### config.mk
export PLATFORM = asap7
export DESIGN_NAME = sub_4_serial
export DESIGN_NICKNAME = d
export VERILOG_FILES = /design/src/rtl/sub_4_serial.sv
export SDC_FILE = /design/constraint.sdc
export NUM_CORES = 1
export LEC_CHECK = 0
export BUFFER_PORTS_ARGS = -buffer_cell BUFx2_ASAP7_75t_R
export CAP_MARGIN = 5
export CORE_UTILIZATION = 39
export CORNER = TC
export CTS_CLUSTER_DIAMETER = 50
export DETAILED_ROUTE_END_ITERATION = 10
export PLACE_DENSITY_LB_ADDON = 0.08
export SKIP_LAST_GASP = 1
export SLEW_MARGIN = 20
export SYNTH_ARGS = -nofsm -noshare
export SYNTH_HDL_FRONTEND = slang
export SYNTH_SLANG_ARGS = --single-unit
### constraint.sdc
# times in ps, capacitances in fF
create_clock -name clk -period 566 [get_ports clk]
set_clock_uncertainty 20 [all_clocks]
set_input_delay 113.2 -clock clk [delete_from_list [all_inputs] [get_ports clk]]
set_output_delay 113.2 -clock clk [all_outputs]
set_load 2 [all_outputs]
### src/rtl/sub_4_serial.sv
// Bit-serial subtractor: {bout,out} = in_0 - in_1 - bin, one bit per cycle, LSB first.
// Optional build macro SUB_4_SERIAL_SAT_EN clamps a borrowing result to zero.
module sub_4_serial #(
   parameter int WIDTH = 4
) (
   input  logic             clk,
   input  logic             rst_n,
   input  logic [WIDTH-1:0] in_0,
   input  logic [WIDTH-1:0] in_1,
   input  logic             bin,
   input  logic             start,
   output logic [WIDTH-1:0] out,
   output logic             bout,
   output logic             busy,
   output logic             done
);

   localparam int CW = (WIDTH > 1) ? $clog2(WIDTH) : 1;
   localparam logic [CW-1:0] LAST_BIT = CW'(WIDTH - 1);

   typedef enum logic [1:0] {IDLE, SHIFT, DONE} state_t;

   state_t           state_q, state_d;
   logic [WIDTH-1:0] a_q, a_d;
   logic [WIDTH-1:0] b_q, b_d;
   logic [WIDTH-1:0] res_q, res_d;
   logic             br_q, br_d;
   logic [CW-1:0]    cnt_q, cnt_d;
   logic [WIDTH-1:0] out_q, out_d;
   logic             bout_q, bout_d;
   logic             busy_q, busy_d;
   logic             done_q, done_d;

   logic             diff_bit;
   logic             br_next;

   // One full-subtractor slice operating on the current LSBs of the operand shifters.
   assign diff_bit = a_q[0] ^ b_q[0] ^ br_q;
   assign br_next  = (~a_q[0] & b_q[0]) | (~(a_q[0] ^ b_q[0]) & br_q);

   // NOTE: every _d gets a default before the case so no path leaves it unassigned (no latches).
   always_comb begin
      state_d = state_q;
      a_d     = a_q;
      b_d     = b_q;
      res_d   = res_q;
      br_d    = br_q;
      cnt_d   = cnt_q;
      out_d   = out_q;
      bout_d  = bout_q;
      busy_d  = busy_q;
      done_d  = 1'b0;

      case (state_q)
         IDLE: begin
            if (start) begin
               a_d     = in_0;
               b_d     = in_1;
               br_d    = bin;
               cnt_d   = '0;
               busy_d  = 1'b1;
               state_d = SHIFT;
            end
         end
         SHIFT: begin
            a_d   = a_q >> 1;
            b_d   = b_q >> 1;
            res_d = {diff_bit, res_q[WIDTH-1:1]};
            br_d  = br_next;
            cnt_d = cnt_q + 1'b1;
            if (cnt_q == LAST_BIT) begin
               busy_d  = 1'b0;
               state_d = DONE;
            end
         end
         DONE: begin
`ifdef SUB_4_SERIAL_SAT_EN
            out_d  = br_q ? '0 : res_q;
`else
            out_d  = res_q;
`endif
            bout_d = br_q;
            done_d = 1'b1;
            // Results are published and new operands latched on the same edge.
            if (start) begin
               a_d     = in_0;
               b_d     = in_1;
               br_d    = bin;
               cnt_d   = '0;
               busy_d  = 1'b1;
               state_d = SHIFT;
            end else begin
               state_d = IDLE;
            end
         end
         default: state_d = IDLE;
      endcase
   end

   // NOTE: sequential state uses non-blocking assignments only; reset is synchronous here.
   always_ff @(posedge clk) begin
      if (!rst_n) begin
         state_q <= IDLE;
         a_q     <= '0;
         b_q     <= '0;
         res_q   <= '0;
         br_q    <= 1'b0;
         cnt_q   <= '0;
         out_q   <= '0;
         bout_q  <= 1'b0;
         busy_q  <= 1'b0;
         done_q  <= 1'b0;
      end else begin
         state_q <= state_d;
         a_q     <= a_d;
         b_q     <= b_d;
         res_q   <= res_d;
         br_q    <= br_d;
         cnt_q   <= cnt_d;
         out_q   <= out_d;
         bout_q  <= bout_d;
         busy_q  <= busy_d;
         done_q  <= done_d;
      end
   end

   assign out  = out_q;
   assign bout = bout_q;
   assign busy = busy_q;
   assign done = done_q;

endmodule

==> impl_metrics.toml, run 1 <==
[final_layout]
nets = 150
drive_above_1_share_pct = 41.9
n_antenna_cell = 0
syn2layout_area_growth_pct = 12.7

[sta]
timing.final.crit_share_pct = 54.3
hold_viol = 0
tightest_slew_ps = 156
relSlewSlack_pct = 51.3
setup_viol = 0
fmax_ghz = 3.25
rsz0062_at_grt = "false"
fin_tns_setup_ps = 0
setup_slack_ps = 259
maxSlewViolCount = 0
finalCriticalPeriod_ps = 307

[power_and_ir_drop]
leakage_uw = 0.0155
ir_drop_uv = 1380
power_density_nw_per_um2 = 5160

[critical_path]
crit_type = "reg -> reg"
arrival_ps = 336
critPathCaptureType = "register"
crit_path_max_incr_delay_ps = 125
critPathBufInv = 1
critPathLaunchType = "register"
crit_chain = "INVx1 -> AND2x2 -> OA211x2"
cp_top_family = "flip-flops"
crit_fanout = 23
crit_slowest_cell = "DFFHQNx1"
crit_required_ps = 595

[cts]
clock-sinks = 24
htreeDepth = 1
cts_setup_buffers = 0
cts-root-buf = "BUFx2"
ctsHoldBuffers = 0
cts_buffers = 3
clk_path_buf_depth = 2
cts_tree = "built"
clk_pin_slew_ps = 43
clk_latency_ps = 50
cts_resized = 0

[floorplanning]
core-area_um2 = 39.6
ios = 19
dieArea_um2 = 71.4
initial_utilization_pct = 41.0
die_w_um = 8.45
die_h_um = 8.45
rows = 23

[global_route]
grt_pass1_vias = 1109
grt_first_pass_wirelength_um = 465
grtUsageTotal_pct = 5.20
grt_max_degree = 24
grt_overflow = 0

[placed_design]
place.gp.congestion = 0.459
dpl.hpwl_um = 193
pre_cts_slack_ps = 264
io_buffers = 18

[run]
max-cap-violations = 0

[yosys]
syn_inst = 124
synth_seq_area_share_pct = 43.2
yosys_warnings = 1
ys_seq_elements = 24
ys_types = 23
syn_nets = 137
synth.avg_cell_area_um2 = 0.131
synth_area_um2 = 16.2

[min_path]
hp-class = "reg -> reg"

[detailed_routing]
route.vias.total = 1098
ant_nets = 0
wl_per_cell_um = 1.49
wl_um = 272
drc = 0
dr.first_iter.drc_count = 31
viasPerCell = 6.03
dr.pass1.iters = 2

[status]
status = "completed"
cell type report:
type	count	area, µm²
Fill cell	210	21.3
Multi-Input combinational cell	64	7.10
Sequential cell	24	7.00
Tap cell	46	1.34
Timing Repair Buffer	18	1.31
Inverter	26	1.18
Clock buffer	4	0.335
kinds of logic (layout without fill, tap and decap cells):
| kind of cell | count (synthesis) | count (layout) | synth area share, % |
|---|---|---|---|
| compound gates | 44 | 44 | 31.7 |
| buf+inv | 36 | 48 | 13.0 |
| flops | 24 | 24 | 43.2 |
| fa+ha+maj | 1 | 1 | 1.26 |
| simple gates | 19 | 19 | 10.9 |
Yosys cell counts:
master | count | share of area (%)
NAND2x1 | 1 | 0.54
OA31x2 | 1 | 1.3
NAND2x2 | 1 | 0.90
AO32x1 | 6 | 4.3
INVx4 | 1 | 0.54
AND3x1 | 5 | 2.7
AO221x1 | 1 | 0.90
BUFx2 | 6 | 2.7
AOI21x1 | 2 | 1.4
BUFx4f | 1 | 0.72
OR3x1 | 6 | 3.2
OA211x2 | 20 | 14
BUFx6f | 2 | 1.8
DFFHQNx1 | 24 | 43
FAx1 | 1 | 1.3
AND4x1 | 3 | 1.9
INVx1 | 25 | 6.7
NOR2x1 | 1 | 0.54
AO31x2 | 1 | 1.4
AO21x1 | 4 | 2.2
AND2x2 | 2 | 1.1
BUFx3 | 1 | 0.54
OA21x2 | 9 | 5.7
worst min-delay path, delay by kind of cell (launching register included):
family | cells | cell delay (ps)
compound gates | 2 | 33
flops | 1 | 60
per-stage QoR:
step                util (%)  cells  area [µm²]  power [µW]  hold slack [ps]
floorplan                  -    124        16.2        71.2             49.9
global placement        45.3    178        17.9        72.4             54.8
detailed placement      45.3    178        17.9        72.5             54.3
CTS                     46.2    182        18.3        94.8             53.4
global route            46.2    182        18.3        97.4             57.1
finish                  46.2    182        18.3        94.3             52.2
layout by cell type (no fill, tap or decap), drive strengths merged:
cell type   n
INV        26
DFFHQN     24
BUF        22
OA211      20
OA21        9
OR3         6
AO32        6
AND3        5
AO21        4
AND4        3
AND2        2
AOI21       2
NAND2       2
NOR2        1
AO221       1
OA31        1
AO31        1
FA          1
per-layer routing:
| metal | global-route usage, % | routed length (µm) |
|---|---|---|
| M7 | 0 | 0 |
| M6 | 0 | 0 |
| M5 | 2.46 | 13 |
| M4 | 1.98 | 20 |
| M3 | 10.1 | 127 |
| M2 | 11.0 | 110 |
power by group:
| group | switching [µW] | leakage (µW) | internal, µW | total [µW] |
|---|---|---|---|---|
| clock network | 15.4 | 0.000341 | 8.72 | 24.1 |
| registers | 2.21 | 0.00535 | 53.3 | 55.5 |
| logic | 7.00 | 0.00977 | 7.66 | 14.7 |
| total | 24.6 | 0.0155 | 69.7 | 94.3 |
final timing paths:
check | startpoint | slack [ps] | endpoint | cells past startpoint
max | state_q[1] | 259 | out[3] | 3
min | busy | 52 | busy | 2
max reg2reg | state_q[1] | 259 | out[3] | 3
min reg2reg | busy | 52 | busy | 2
registers in the layout, indices dropped and copies added, names as in the netlist:
name and flops:
bout 1, res_q 4, out 4, done 1, br_q 1, b_q 4, busy 1, state_q 2
cnt_q 2, a_q 4
(Power assumes the default switching activity.)
==> inputs of run 2 (changes only) <==
==> constraint.sdc (replaced) <==
# times in ps, capacitances in fF
create_clock -name clk -period 250 [get_ports clk]
set_clock_uncertainty 20 [all_clocks]
set_input_delay 50 -clock clk [delete_from_list [all_inputs] [get_ports clk]]
set_output_delay 50 -clock clk [all_outputs]
set_load 2 [all_outputs]
==> run 2 against run 1 <==
Against the previous run:
- flip-flop and latch count is the same
- sequential share of layout area shrank 0.49 points
- critical path depth is the same
- maximum frequency grew 34%
- via count grew 1.7%
- clock power grew 120%
==> impl_metrics.toml, run 2 (synthesis results as in run 1) <==
[detailed_routing]
drc = 0
wl_um = 275
wl_per_cell_um = 1.49
viasPerCell = 6.04
m4_length_um = 18
m2_length_um = 118
route.vias.total = 1117
ant_nets = 0
dr.first_iter.drc_count = 16
dr.pass1.iters = 2
wl_m3_um = 122

[sta]
timing.final.crit_share_pct = 91.6
maxSlewViolCount = 0
setup_viol = 0
fmax_ghz = 4.37
hold_viol = 0
rsz0062_at_grt = "false"
finalCriticalPeriod_ps = 229
tightest_slew_ps = 78.2
relSlewSlack_pct = 75.6
fin_tns_setup_ps = 0

[floorplanning]
die_w_um = 8.45
initial_utilization_pct = 41.0
rows = 23
ios = 19
dieArea_um2 = 71.4
core-area_um2 = 39.6
die_h_um = 8.45

[power_and_ir_drop]
p_total_uw = 214
power_density_nw_per_um2 = 11500
ir_drop_uv = 3080
leakage_uw = 0.0160

[global_route]
grt_overflow = 0
grt_pass1_vias = 1025
grt_first_pass_wirelength_um = 445
grtUsageTotal_pct = 4.97
grt_max_degree = 24

[final_layout]
syn2layout_area_growth_pct = 14.4
layout_common_cells = "INVx1 (25), DFFHQNx1 (23), BUFx2 (21), OA211x2 (20), OA21x2 (9)"
n_antenna_cell = 0
drive_above_1_share_pct = 43.9
nets = 153
mostFrequentLayoutCell = "INVx1"
final_core_util_pct = 46.9

[cts]
cts_buffers = 3
cts-root-buf = "BUFx2"
cts_tree = "built"
clock-sinks = 24
clk_latency_ps = 49
clk_path_buf_depth = 2
clk_pin_slew_ps = 40
cts_setup_buffers = 0
htreeDepth = 1

[placed_design]
io_buffers = 18
place.gp.congestion = 0.459
dpl.hpwl_um = 194

[run]
max-cap-violations = 0

[critical_path]
arrival_ps = 247
critPathLaunchType = "register"
critPathCaptureType = "register"
crit_type = "reg -> reg"
crit_fanout = 13
crit_required_ps = 268
rrSetupSlack_ps = 21

[status]
status = "completed"

[min_path]
hp-class = "in -> reg"
[run 2: cell types whose count changed in the layout (fill, tap and decap cells not counted), sizes merged]
cell,change
BUF,+3
[run 2: final timing paths]
kind,cells past startpoint,endpoint,startpoint
worst max-delay path,3,br_q,state_q[0]
worst min-delay path,3,a_q[3],in_0[3]
worst max register to register,3,br_q,state_q[0]
worst min register to register,2,busy,busy
[run 2: cell type report]
class / instances / area (µm²)
Fill cell: 208 / 21.0
Sequential cell: 24 / 7.01
Clock buffer: 4 / 0.335
Tap cell: 46 / 1.34
Timing Repair Buffer: 21 / 1.57
Inverter: 26 / 1.18
Multi-Input combinational cell: 64 / 7.10
[run 2: metal layers]
metal | global-route usage [%] | share of wire, % | up-vias
M1 | - | - | 460
M7 | 0 | 0 | -
M4 | 1.86 | 6.5 | 15
M6 | 0 | 0 | 0
M3 | 9.03 | 44 | 51
M2 | 11.2 | 43 | 591
M5 | 2.46 | 5.8 | 0
[run 2: report_power, final]
group          leakage (µW)  internal [µW]  switching (µW)
sequential          0.00540            121            3.95
combinational        0.0102           18.2            17.0
clock              0.000341           19.7            34.1
total                0.0160            159            55.1
[run 2: timing repair]
action,CTS,global route
setup endpoints to repair,0,1
resized for setup,0,1
hold buffers,0,0
[run 2: worst max-delay path, stage by stage, from the launching register on]
cell and delay (ps):
DFFHQNx2 92, NAND2x2 44, AO221x1 35, OA211x2 26
[run 2: per-stage QoR]
| stage | setup slack [ps] | hold WS (ps) | instances | instance area [µm²] |
|---|---|---|---|---|
| 3_3_place_gp | 15.0 | 54.2 | 181 | 18.2 |
| 5_1_grt | 12.7 | 8.40 | 185 | 18.5 |
| 6_report | 21.0 | 13.0 | 185 | 18.5 |
| 3_5_place_dp | 10.8 | 53.7 | 181 | 18.2 |
| 4_1_cts | 8.69 | 11.3 | 185 | 18.5 |
| 2_1_floorplan | 45.7 | 49.9 | 124 | 16.2 |
==> inputs of run 3 (changes only) <==
--- a/config.mk
+++ b/config.mk
@@ -9,6 +9,7 @@
 export CAP_MARGIN = 5
 export CORE_UTILIZATION = 39
 export CORNER = TC
+export CTS_BUF_LIST = BUFx8_ASAP7_75t_R
 export CTS_CLUSTER_DIAMETER = 50
 export DETAILED_ROUTE_END_ITERATION = 10
 export PLACE_DENSITY_LB_ADDON = 0.08
==> run 3 against run 2 <==
Against the previous run:
- die area is the same
- wire length is 0.73% lower
- design area rose by 1.9%
- critical endpoint is now cnt_q[1]
- largest power group unchanged
==> impl_metrics.toml, run 3 (synthesis results as in run 1) <==
[sta]
finalCriticalPeriod_ps = 236
fmax_ghz = 4.23
tightest_slew_ps = 98.9
maxSlewViolCount = 0
hold_ws_ps = 23.6
rsz0062_at_grt = "false"
setup_viol = 0
hold_viol = 0
relSlewSlack_pct = 69.1
fin_tns_setup_ps = 0
timing.final.crit_share_pct = 94.6

[detailed_routing]
dr.first_iter.drc_count = 26
viasPerCell = 5.94
route.vias.total = 1099
drc = 0
wl_um = 273
ant_nets = 0
dr.pass1.iters = 2
wl_per_cell_um = 1.48

[cts]
cts_tree = "built"
clk_pin_slew_ps = 17
ctsHoldBuffers = 0
clk_path_buf_depth = 2
cts_resized = 0
cts_buffers = 3
clock-sinks = 24
cts_setup_buffers = 0
clk_latency_ps = 45
htreeDepth = 1
cts-root-buf = "BUFx8"

[power_and_ir_drop]
power_density_nw_per_um2 = 13300
ir_drop_uv = 4440
p_total_uw = 251
leakage_uw = 0.0165

[global_route]
grt_first_pass_wirelength_um = 442
m4_usage_pct = 1.86
grtUsageTotal_pct = 4.88
use_m3_pct = 9.12
grt_max_degree = 24
grt_pass1_vias = 1023
use_m2_pct = 11.1
grt-busiest-layer = "M2"
grt_overflow = 0

[critical_path]
crit_slowest_cell = "DFFHQNx1"
crit_type = "reg -> reg"
crit_fanout = 13
rrSetupSlack_ps = 14
critPathLaunchType = "register"
crit_required_ps = 265
critPathCaptureType = "register"
crit_path_max_incr_delay_ps = 89
critPathBufInv = 0
arrival_ps = 251
crit_chain = "NAND2x2 -> OA211x2 -> OA31x2"
r2r_cells = 3
r2r_start = "state_q[0]"
regToRegEndpoint = "cnt_q[1]"
cp_top_family = "flip-flops"

[floorplanning]
die_h_um = 8.45
ios = 19
core-area_um2 = 39.6
dieArea_um2 = 71.4
initial_utilization_pct = 41.0
rows = 23
die_w_um = 8.45

[placed_design]
dp_cells = 181
io_buffers = 18
place.gp.congestion = 0.459
dpl.hpwl_um = 194

[final_layout]
n_antenna_cell = 0
final_cell_count_no_fill = 185
nets = 153
mostFrequentLayoutCell = "INVx1"
final_core_util_pct = 47.8
drive_above_1_share_pct = 43.2
layout_common_cells = "INVx1 (25), DFFHQNx1 (24), OA211x2 (20), BUFx2 (18), OA21x2 (9)"
syn2layout_area_growth_pct = 16.5
fillers = 208

[min_path]
hp-start = "in_0[3]"
whs_path_depth = 3
min_to = "a_q[3]"
hp-class = "in -> reg"

[run]
max-cap-violations = 0

[status]
status = "completed"
run 3: area by class of cell:
cell class | instances | area [µm²] | area share [%]
multi-input combinational | 64 | 7.10 | 37.6
sequential | 24 | 7.00 | 37.0
timing repair buffer | 21 | 1.57 | 8.33
tap | 46 | 1.34 | 7.10
inverter | 26 | 1.18 | 6.25
clock buffer | 4 | 0.700 | 3.70
run 3: layer usage:
metal  vias to the layer above  routed length [µm]  part of all wire, %
M7                           -                   0                    0
M6                           0                   0                    0
M5                           0                  14                  5.1
M4                          13                  17                  6.2
M3                          47                 122                   45
M2                         579                 118                   43
M1                         460                   -                    -
run 3: how the worst max path moves through the flow:
stage | startpoint | cells past startpoint | to | slack, ps
floorplan | state_q[0] | 5 | cnt_q[1] | 46
global placement | state_q[0] | 3 | cnt_q[1] | 15
detailed placement | state_q[0] | 3 | cnt_q[1] | 11
CTS | state_q[0] | 3 | cnt_q[1] | 15
global route | state_q[0] | 3 | br_q | 7
finish | state_q[0] | 3 | cnt_q[1] | 14
run 3: metrics by stage:
stage	setup slack, ps	area [µm²]
after global placement	15.0	18.2
after global routing	6.77	18.9
after CTS	14.6	18.9
after floorplan	45.7	16.2
final	13.6	18.9
after detailed placement	10.8	18.2
run 3: power by group:
part | leakage (µW) | total [µW] | switching (µW) | internal (µW)
clock | 0.000955 | 89.4 | 35.0 | 54.3
combinational | 0.0102 | 35.3 | 17.1 | 18.2
sequential | 0.00535 | 126 | 3.95 | 122
total | 0.0165 | 251 | 56.1 | 195
run 3: worst register-to-register path, delay by kind of cell (launching register included):
kind | cells | stage delay [ps]
flip-flops | 1 | 89
AND/OR/NAND/NOR | 1 | 53
AO/OA/AOI/OAI | 2 | 64
